File: config.mk
export PLATFORM = ihp-sg13g2
export DESIGN_NAME = ex_stage_flat
export DESIGN_NICKNAME = d
export VERILOG_FILES = /design/src/rtl/pipeline_pkg.sv /design/src/rtl/ex_stage_if.sv /design/src/rtl/iter_multiplier.sv /design/src/rtl/ex_stage.sv /design/src/flat_wrapper.sv
export SDC_FILE = /design/constraint.sdc
export NUM_CORES = 1
export LEC_CHECK = 0
export BUFFER_PORTS_ARGS = -buffer_cell sg13g2_buf_2
export CORE_MARGIN = 25
export CORE_UTILIZATION = 35
export CTS_CLUSTER_DIAMETER = 60
export DETAILED_ROUTE_END_ITERATION = 10
export PLACE_DENSITY_LB_ADDON = 0.08
export SLEW_MARGIN = 20
export SYNTH_ARGS = -nofsm -noshare
export SYNTH_HDL_FRONTEND = slang
export SYNTH_SLANG_ARGS = --single-unit
File: constraint.sdc
create_clock -name clk -period 6.25 [get_ports clk]
set_input_delay 0.3125 -clock clk [delete_from_list [all_inputs] [get_ports clk]]
set_output_delay 0.3125 -clock clk [all_outputs]
set_load 0.02 [all_outputs]
File: src/rtl/pipeline_pkg.sv
// Shared pipeline definitions: ALU op codes, forwarding selects and the
// multiplier FSM state encoding.
package pipeline_pkg;

  typedef enum logic [3:0] {
    ALU_ADD = 4'h0,
    ALU_SUB = 4'h1,
    ALU_AND = 4'h2,
    ALU_OR  = 4'h3,
    ALU_XOR = 4'h4,
    ALU_SLT = 4'h5,
    ALU_SLL = 4'h6,
    ALU_SRL = 4'h7,
    ALU_SRA = 4'h8,
    ALU_MUL = 4'h9
  } alu_op_e;

  // Select 2'b11 is not listed; the muxes fall back to the register file for it.
  localparam logic [1:0] FWD_REG   = 2'b00;
  localparam logic [1:0] FWD_MEMWB = 2'b01;
  localparam logic [1:0] FWD_EXMEM = 2'b10;

  typedef enum logic [1:0] {
    MUL_IDLE = 2'd0,
    MUL_BUSY = 2'd1,
    MUL_DONE = 2'd2
  } mul_state_e;

endpackage

File: src/rtl/ex_stage_if.sv
// ID/EX inputs, forwarding controls and EX/MEM register outputs of the
// execute stage, bundled with a view per side.
interface ex_stage_if #(parameter int XLEN = 32);

  logic            id_ex_valid;
  logic [XLEN-1:0] id_ex_rs_data;
  logic [XLEN-1:0] id_ex_rt_data;
  logic [XLEN-1:0] id_ex_imm;
  logic [3:0]      id_ex_alu_op;
  logic            id_ex_ALUSrc;
  logic            id_ex_RegWrite;
  logic            id_ex_MemRead;
  logic            id_ex_MemWrite;
  logic            id_ex_MemToReg;
  logic [4:0]      id_ex_rd;
  logic [1:0]      fwdA;
  logic [1:0]      fwdB;
  logic [XLEN-1:0] mem_wb_wdata;

  logic            ex_stall;
  logic            ex_mem_valid;
  logic [XLEN-1:0] ex_mem_alu_result;
  logic [XLEN-1:0] ex_mem_store_data;
  logic [4:0]      ex_mem_rd;
  logic            ex_mem_RegWrite;
  logic            ex_mem_MemRead;
  logic            ex_mem_MemWrite;
  logic            ex_mem_MemToReg;

  modport slave (
    input  id_ex_valid, id_ex_rs_data, id_ex_rt_data, id_ex_imm, id_ex_alu_op,
           id_ex_ALUSrc, id_ex_RegWrite, id_ex_MemRead, id_ex_MemWrite,
           id_ex_MemToReg, id_ex_rd, fwdA, fwdB, mem_wb_wdata,
    output ex_stall, ex_mem_valid, ex_mem_alu_result, ex_mem_store_data,
           ex_mem_rd, ex_mem_RegWrite, ex_mem_MemRead, ex_mem_MemWrite,
           ex_mem_MemToReg
  );

  modport master (
    output id_ex_valid, id_ex_rs_data, id_ex_rt_data, id_ex_imm, id_ex_alu_op,
           id_ex_ALUSrc, id_ex_RegWrite, id_ex_MemRead, id_ex_MemWrite,
           id_ex_MemToReg, id_ex_rd, fwdA, fwdB, mem_wb_wdata,
    input  ex_stall, ex_mem_valid, ex_mem_alu_result, ex_mem_store_data,
           ex_mem_rd, ex_mem_RegWrite, ex_mem_MemRead, ex_mem_MemWrite,
           ex_mem_MemToReg
  );

endinterface

File: src/rtl/iter_multiplier.sv
// Iterative shift-add multiplier: operands latched on start, one multiplier
// bit consumed per BUSY cycle, product held for the single DONE cycle.
module iter_multiplier
  import pipeline_pkg::*;
#(
  parameter int XLEN  = 32,
  parameter int CNT_W = 5
) (
  input  logic            clk,
  input  logic            rst_n,
  input  logic            start,
  input  logic [XLEN-1:0] multiplicand,
  input  logic [XLEN-1:0] multiplier,
  output logic            busy,
  output logic            done,
  output logic [XLEN-1:0] product
);

  mul_state_e       state_q, state_d;
  logic [CNT_W-1:0] cnt_q;
  logic [XLEN-1:0]  mcand_q;
  logic [XLEN-1:0]  mplier_q;
  logic [XLEN-1:0]  acc_q;

  always_ff @(posedge clk) begin
    // NOTE: sequential state uses non-blocking assignments so every register
    // samples pre-edge values regardless of statement order.
    if (!rst_n) state_q <= MUL_IDLE;
    else        state_q <= state_d;
  end

  always_comb begin
    state_d = state_q;
    case (state_q)
      MUL_IDLE: if (start) state_d = MUL_BUSY;
      MUL_BUSY: if (cnt_q == CNT_W'(XLEN - 1)) state_d = MUL_DONE;
      MUL_DONE: state_d = MUL_IDLE;
      default:  state_d = MUL_IDLE;
    endcase
  end

  always_ff @(posedge clk) begin
    // NOTE: the datapath registers are reset as well, so a multiply abandoned
    // by reset cannot leave a stale partial product behind.
    if (!rst_n) begin
      cnt_q    <= '0;
      mcand_q  <= '0;
      mplier_q <= '0;
      acc_q    <= '0;
    end else if (state_q == MUL_IDLE && start) begin
      cnt_q    <= '0;
      mcand_q  <= multiplicand;
      mplier_q <= multiplier;
      acc_q    <= '0;
    end else if (state_q == MUL_BUSY) begin
      if (mplier_q[0]) acc_q <= acc_q + mcand_q;
      mcand_q  <= mcand_q << 1;
      mplier_q <= mplier_q >> 1;
      cnt_q    <= cnt_q + CNT_W'(1);
    end
  end

  assign busy    = (state_q == MUL_BUSY);
  assign done    = (state_q == MUL_DONE);
  assign product = acc_q;

endmodule

File: src/rtl/ex_stage.sv
// Execute stage: operand forwarding, single-cycle ALU, stalling iterative MUL
// and the EX/MEM pipeline register.
module ex_stage
  import pipeline_pkg::*;
#(
  parameter int XLEN  = 32,
  parameter int CNT_W = 5
) (
  input  logic     clk,
  input  logic     rst_n,
  ex_stage_if.slave bus
);

  logic [XLEN-1:0] op_a, op_b, rt_fwd, alu_result, mul_product;
  logic [4:0]      shamt;
  logic            is_mul, mul_start, mul_busy, mul_done;
  alu_op_e         alu_op;

  logic            nxt_valid;
  logic [XLEN-1:0] nxt_result, nxt_store;
  logic [4:0]      nxt_rd;
  logic [3:0]      nxt_ctrl;

  function automatic logic [XLEN-1:0] fwd_mux(input logic [1:0]      sel,
                                              input logic [XLEN-1:0] reg_val,
                                              input logic [XLEN-1:0] exmem_val,
                                              input logic [XLEN-1:0] memwb_val);
    case (sel)
      FWD_EXMEM: return exmem_val;
      FWD_MEMWB: return memwb_val;
      default:   return reg_val;
    endcase
  endfunction

  assign alu_op = alu_op_e'(bus.id_ex_alu_op);
  assign op_a   = fwd_mux(bus.fwdA, bus.id_ex_rs_data, bus.ex_mem_alu_result, bus.mem_wb_wdata);
  assign rt_fwd = fwd_mux(bus.fwdB, bus.id_ex_rt_data, bus.ex_mem_alu_result, bus.mem_wb_wdata);
  assign op_b   = bus.id_ex_ALUSrc ? bus.id_ex_imm : rt_fwd;
  assign shamt  = op_b[4:0];

  always_comb begin
    // NOTE: default first so every path assigns the result and no latch is inferred.
    alu_result = '0;
    case (alu_op)
      ALU_ADD: alu_result = op_a + op_b;
      ALU_SUB: alu_result = op_a - op_b;
      ALU_AND: alu_result = op_a & op_b;
      ALU_OR:  alu_result = op_a | op_b;
      ALU_XOR: alu_result = op_a ^ op_b;
      ALU_SLT: alu_result = {{(XLEN-1){1'b0}}, $signed(op_a) < $signed(op_b)};
      ALU_SLL: alu_result = op_a << shamt;
      ALU_SRL: alu_result = op_a >> shamt;
      ALU_SRA: alu_result = $signed(op_a) >>> shamt;
      default: alu_result = '0;
    endcase
  end

  // A MUL may only start from IDLE; once running, the held ID/EX copy is ignored.
  assign is_mul    = bus.id_ex_valid && (alu_op == ALU_MUL);
  assign mul_start = is_mul && !mul_busy && !mul_done;
  assign bus.ex_stall = rst_n && (mul_start || mul_busy);

  iter_multiplier #(.XLEN(XLEN), .CNT_W(CNT_W)) u_mul (
    .clk          (clk),
    .rst_n        (rst_n),
    .start        (mul_start),
    .multiplicand (op_a),
    .multiplier   (op_b),
    .busy         (mul_busy),
    .done         (mul_done),
    .product      (mul_product)
  );

  // Anything other than a finished MUL or a plain ALU op becomes a bubble,
  // so stall cycles never duplicate a register write.
  always_comb begin
    nxt_valid  = 1'b0;
    nxt_result = '0;
    nxt_store  = '0;
    nxt_rd     = '0;
    nxt_ctrl   = '0;
    if (bus.id_ex_valid && (mul_done || !is_mul)) begin
      nxt_valid  = 1'b1;
      nxt_result = mul_done ? mul_product : alu_result;
      nxt_store  = rt_fwd;
      nxt_rd     = bus.id_ex_rd;
      nxt_ctrl   = {bus.id_ex_RegWrite, bus.id_ex_MemRead,
                    bus.id_ex_MemWrite, bus.id_ex_MemToReg};
    end
  end

  always_ff @(posedge clk) begin
    if (!rst_n) begin
      bus.ex_mem_valid      <= 1'b0;
      bus.ex_mem_alu_result <= '0;
      bus.ex_mem_store_data <= '0;
      bus.ex_mem_rd         <= '0;
      bus.ex_mem_RegWrite   <= 1'b0;
      bus.ex_mem_MemRead    <= 1'b0;
      bus.ex_mem_MemWrite   <= 1'b0;
      bus.ex_mem_MemToReg   <= 1'b0;
    end else begin
      bus.ex_mem_valid      <= nxt_valid;
      bus.ex_mem_alu_result <= nxt_result;
      bus.ex_mem_store_data <= nxt_store;
      bus.ex_mem_rd         <= nxt_rd;
      bus.ex_mem_RegWrite   <= nxt_ctrl[3];
      bus.ex_mem_MemRead    <= nxt_ctrl[2];
      bus.ex_mem_MemWrite   <= nxt_ctrl[1];
      bus.ex_mem_MemToReg   <= nxt_ctrl[0];
    end
  end

endmodule

File: src/flat_wrapper.sv
// flat-port wrapper written by rule: the top's interface ports become plain ports
module ex_stage_flat import pipeline_pkg::*;
#(
  parameter int XLEN  = 32,
  parameter int CNT_W = 5
)
  (clk, rst_n, bus_id_ex_valid, bus_id_ex_rs_data, bus_id_ex_rt_data, bus_id_ex_imm, bus_id_ex_alu_op, bus_id_ex_ALUSrc, bus_id_ex_RegWrite, bus_id_ex_MemRead, bus_id_ex_MemWrite, bus_id_ex_MemToReg, bus_id_ex_rd, bus_fwdA, bus_fwdB, bus_mem_wb_wdata, bus_ex_stall, bus_ex_mem_valid, bus_ex_mem_alu_result, bus_ex_mem_store_data, bus_ex_mem_rd, bus_ex_mem_RegWrite, bus_ex_mem_MemRead, bus_ex_mem_MemWrite, bus_ex_mem_MemToReg);
  ex_stage_if #(.XLEN(XLEN)) bus_i ();
  input  logic clk;
  input  logic rst_n;
  input wire logic [$bits(bus_i.id_ex_valid)-1:0] bus_id_ex_valid;
  input wire logic [$bits(bus_i.id_ex_rs_data)-1:0] bus_id_ex_rs_data;
  input wire logic [$bits(bus_i.id_ex_rt_data)-1:0] bus_id_ex_rt_data;
  input wire logic [$bits(bus_i.id_ex_imm)-1:0] bus_id_ex_imm;
  input wire logic [$bits(bus_i.id_ex_alu_op)-1:0] bus_id_ex_alu_op;
  input wire logic [$bits(bus_i.id_ex_ALUSrc)-1:0] bus_id_ex_ALUSrc;
  input wire logic [$bits(bus_i.id_ex_RegWrite)-1:0] bus_id_ex_RegWrite;
  input wire logic [$bits(bus_i.id_ex_MemRead)-1:0] bus_id_ex_MemRead;
  input wire logic [$bits(bus_i.id_ex_MemWrite)-1:0] bus_id_ex_MemWrite;
  input wire logic [$bits(bus_i.id_ex_MemToReg)-1:0] bus_id_ex_MemToReg;
  input wire logic [$bits(bus_i.id_ex_rd)-1:0] bus_id_ex_rd;
  input wire logic [$bits(bus_i.fwdA)-1:0] bus_fwdA;
  input wire logic [$bits(bus_i.fwdB)-1:0] bus_fwdB;
  input wire logic [$bits(bus_i.mem_wb_wdata)-1:0] bus_mem_wb_wdata;
  output wire logic [$bits(bus_i.ex_stall)-1:0] bus_ex_stall;
  output wire logic [$bits(bus_i.ex_mem_valid)-1:0] bus_ex_mem_valid;
  output wire logic [$bits(bus_i.ex_mem_alu_result)-1:0] bus_ex_mem_alu_result;
  output wire logic [$bits(bus_i.ex_mem_store_data)-1:0] bus_ex_mem_store_data;
  output wire logic [$bits(bus_i.ex_mem_rd)-1:0] bus_ex_mem_rd;
  output wire logic [$bits(bus_i.ex_mem_RegWrite)-1:0] bus_ex_mem_RegWrite;
  output wire logic [$bits(bus_i.ex_mem_MemRead)-1:0] bus_ex_mem_MemRead;
  output wire logic [$bits(bus_i.ex_mem_MemWrite)-1:0] bus_ex_mem_MemWrite;
  output wire logic [$bits(bus_i.ex_mem_MemToReg)-1:0] bus_ex_mem_MemToReg;
  assign bus_i.id_ex_valid = bus_id_ex_valid;
  assign bus_i.id_ex_rs_data = bus_id_ex_rs_data;
  assign bus_i.id_ex_rt_data = bus_id_ex_rt_data;
  assign bus_i.id_ex_imm = bus_id_ex_imm;
  assign bus_i.id_ex_alu_op = bus_id_ex_alu_op;
  assign bus_i.id_ex_ALUSrc = bus_id_ex_ALUSrc;
  assign bus_i.id_ex_RegWrite = bus_id_ex_RegWrite;
  assign bus_i.id_ex_MemRead = bus_id_ex_MemRead;
  assign bus_i.id_ex_MemWrite = bus_id_ex_MemWrite;
  assign bus_i.id_ex_MemToReg = bus_id_ex_MemToReg;
  assign bus_i.id_ex_rd = bus_id_ex_rd;
  assign bus_i.fwdA = bus_fwdA;
  assign bus_i.fwdB = bus_fwdB;
  assign bus_i.mem_wb_wdata = bus_mem_wb_wdata;
  assign bus_ex_stall = bus_i.ex_stall;
  assign bus_ex_mem_valid = bus_i.ex_mem_valid;
  assign bus_ex_mem_alu_result = bus_i.ex_mem_alu_result;
  assign bus_ex_mem_store_data = bus_i.ex_mem_store_data;
  assign bus_ex_mem_rd = bus_i.ex_mem_rd;
  assign bus_ex_mem_RegWrite = bus_i.ex_mem_RegWrite;
  assign bus_ex_mem_MemRead = bus_i.ex_mem_MemRead;
  assign bus_ex_mem_MemWrite = bus_i.ex_mem_MemWrite;
  assign bus_ex_mem_MemToReg = bus_i.ex_mem_MemToReg;
  ex_stage #(.XLEN(XLEN), .CNT_W(CNT_W)) u_core (.clk(clk), .rst_n(rst_n), .bus(bus_i));
endmodule
==> flow_metrics.tcl <==
set metrics [dict create \
    status "finished with violations" \
    failed_checks "max-fanout violations" \
    grt_max_degree 17 \
    endpoint_kind "register" \
    min-delay-start "bus_id_ex_rd[3]" \
    grt_setup_unrepaired "no" \
    die_width_um 366.6 \
    hold_depth 2 \
    clkTransAtPathRegs_ns 0.02 \
    crit_required_ns 6.43 \
    wirelength_um 114700 \
    remaining_drc_errors 0 \
    synth.most_common_cell "o21ai_1" \
    yosys-top-cells-count "o21ai_1, nor2_1, buf_1, a21oi_1, nand2_1" \
    drv_fanout 1 \
    io_pins 224 \
    r2r_start "u_core.bus.ex_mem_alu_result[0]" \
    post-synth-top-area-fraction_pct 24.72 \
    r2r_cells 19 \
    fin_crit_sh_pct 70.02 \
    final_max_slew_viol_count 0 \
    clock_power_share_pct 37.2 \
    max_freq_mhz 228.5 \
    synth_top_area_cell "dfrbpq_1" \
    clockRootBuffer "buf_16" \
    tritoncts "built" \
    synth-seq-cells 177 \
    drv_cap 0 \
    clkLatencyLatePin_ns 0.32 \
    syn_area_um2 35080 \
    drive_gt1_share_pct 8.983 \
    postSynthAreaPerCell_um2 12.04 \
    vdd_drop_max_mv 2.151 \
    cts_setup_buffers 0 \
    p_sw_w 0.001216 \
    design_area_um2 39570 \
    clock-sinks 177 \
    synthFlopType "dfrbpq_1" \
    nets 3420 \
    nWellTaps 0 \
    hold_viol_final 0 \
    antenna_found_initial 1 \
    timing.final.ws_setup_ns 1.874 \
    max-slew-margin-rel_pct 62.61 \
    first_pass_iters 5 \
    num-fill-cells 6581 \
    area_delta_synth_final_pct 12.81 \
    fp-row-count 83 \
    dieArea_um2 134400 \
    fin_tns_setup_ns 0 \
    drtAntennaViolNets 0 \
    cts_max_level 5 \
    drt-initial-drc-count 1486 \
    pre_cts_ws_ns 1.630 \
    setup.worst_path.start_class "input port" \
    yosysUniqueCellTypes 40 \
    tightest_slew_ns 0.9376 \
    min_path_type "input port to register" \
    cts_buffer_depth 3 \
    overflow 0 \
    critical_path_class "input port to register" \
    rr_endpoint "u_core.bus.ex_mem_alu_result[0]" \
    grtUsageTotal_pct 10.84 \
    synth.area.top_cells "dfrbpq_1, o21ai_1, mux2_1" \
    gp_congestion 0.5382 \
    vias_per_cell 6.499 \
    fin_crit_ns 4.376 \
    power_density_nw_per_um2 109.9 \
    r2r_slack_ns 2.20 \
    die_h_um 366.6 \
    cts_hold_buf 0 \
    worstPathArrival_ns 4.55 \
    port_buffers 223 \
    synthCells 2914 \
    pwr-share-comb_pct 25.8 \
    min_to "u_core.bus.ex_mem_rd[3]" \
    crit_path_max_fanout 8 \
    wire_per_inst_um 34.93 \
    final_util_pct 39.94 \
    sequentialPowerShare_pct 37.0 \
    grt_pass1_wl_um 162900 \
    seq_area_frac_synth_pct 24.72 \
    yosysWarnings 1 \
    switching_share_pct 27.96 \
    cts_resized 0 \
    p_int_w 0.003129 \
    start_util_pct 35.40 \
    coreArea_um2 99090 \
    finalSetupViolCount 0 \
    placed_area_um2 37260 \
    grt_pass1_vias 20680 \
    power_leakage_nw 3859 \
    vias 21350 \
    hpwl_um 97550 \
    finClkSkew_ns 0.02486 \
    numCtsBuffers 49 \
]
==> state kept, by name (all words and copies together), names as in the netlist <==
signal                        cells
u_core.bus.ex_mem_MemRead         1
u_core.u_mul.product             32
u_core.bus.ex_mem_alu_result     32
u_core.u_mul.mplier_q            32
u_core.u_mul.cnt_q                5
u_core.bus.ex_mem_store_data     32
u_core.bus.ex_mem_MemToReg        1
u_core.bus.ex_mem_rd              5
u_core.u_mul.mcand_q             32
u_core.u_mul.state_q              2
u_core.bus.ex_mem_RegWrite        1
u_core.bus.ex_mem_valid           1
u_core.bus.ex_mem_MemWrite        1
==> cells in the final DEF (no fill, tap or decap), types with 44 or more instances in the layout <==
master,instances
nand2b_1,102
nand2_1,263
or2_1,44
and2_1,134
buf_2,223
mux2_1,186
buf_16,49
o21ai_1,395
xnor2_1,96
a22oi_1,72
inv_1,80
nor2_1,394
tiehi,177
nand3_1,77
buf_1,268
dfrbpq_1,177
a21oi_1,292
==> power groups by stage <==
stage | Clock [W] | Sequential [W] | Combinational, W
after floorplan | 0 | 0.00162 | 0.000765
after global placement | 0 | 0.00162 | 0.00109
after detailed placement | 0 | 0.00162 | 0.00109
after CTS | 0.00164 | 0.00161 | 0.00110
after global routing | 0.00170 | 0.00161 | 0.00122
final | 0.00162 | 0.00161 | 0.00112
==> metal layers <==
layer   wire length (um)  vias up  GRT usage (%)
Metal1                 -    10530              -
Metal2             56570     9935          25.59
Metal3             51020      850          17.81
Metal4              6642       32         0.6379
Metal5               503        -         0.1094
==> logic make-up (layout without fill, tap and decap cells) <==
logic type	count (synthesis)	count (layout)	share of synthesized area [%]
AO/OA/AOI/OAI	846	846	23.39
XOR/XNOR	113	113	4.676
buffers and inverters	427	621	9.760
flip-flops	177	177	24.72
multiplexers	191	191	9.957
other	1	178	0.02069
AND/OR/NAND/NOR	1159	1159	27.48
==> through the flow <==
step                power, W  hold WS [ns]  instances
floorplan           0.002388        0.2840       3090
global placement    0.002712        0.3233       3220
detailed placement  0.002714        0.3276       3220
CTS                 0.004351       0.03555       3284
global route        0.004526     0.0003285       3284
finish              0.004349        0.1471       3285
==> area by class of cell <==
cell class / count / area [um^2] / area share [%]
Antenna cell: 1 / 5.443 / 0.01375
Clock buffer: 49 / 2223 / 5.616
Clock inverter: 15 / 81.65 / 0.2063
Inverter: 66 / 361.1 / 0.9124
Multi-Input combinational cell: 2309 / 22980 / 58.07
Sequential cell: 177 / 8671 / 21.91
Tie cell: 177 / 1285 / 3.246
Timing Repair Buffer: 491 / 3968 / 10.03
==> how the worst max path moves through the flow <==
stage / start / end / cells past startpoint
5_1_grt: bus_fwdA[0] / u_core.bus.ex_mem_alu_result[30] / 25
4_1_cts: bus_fwdA[0] / u_core.bus.ex_mem_alu_result[30] / 25
3_5_place_dp: bus_fwdA[0] / u_core.bus.ex_mem_alu_result[30] / 25
6_report: bus_fwdA[0] / u_core.bus.ex_mem_alu_result[0] / 25
3_3_place_gp: bus_fwdA[0] / u_core.bus.ex_mem_alu_result[30] / 27
2_1_floorplan: bus_fwdA[0] / u_core.bus.ex_mem_alu_result[31] / 24
==> critical path: stages <==
cell and delay, ns:
buf_2 0.11, buf_1 0.20, buf_1 0.20, buf_1 0.21
buf_1 0.19, buf_1 0.18, buf_1 0.18, nand2b_1 0.11
nand3_1 0.10, o21ai_1 0.13, buf_1 0.24, nor2_1 0.12
nor2_1 0.19, nand2b_1 0.11, nor4_2 0.30, nor3_2 0.10
a221oi_1 0.31, or2_1 0.18, a221oi_1 0.11, o21ai_1 0.22
a221oi_1 0.18, o21ai_1 0.22, a21oi_2 0.12, nand3b_1 0.14
a21oi_1 0.09
No activity file was read; power rests on OpenSTA's default activity.
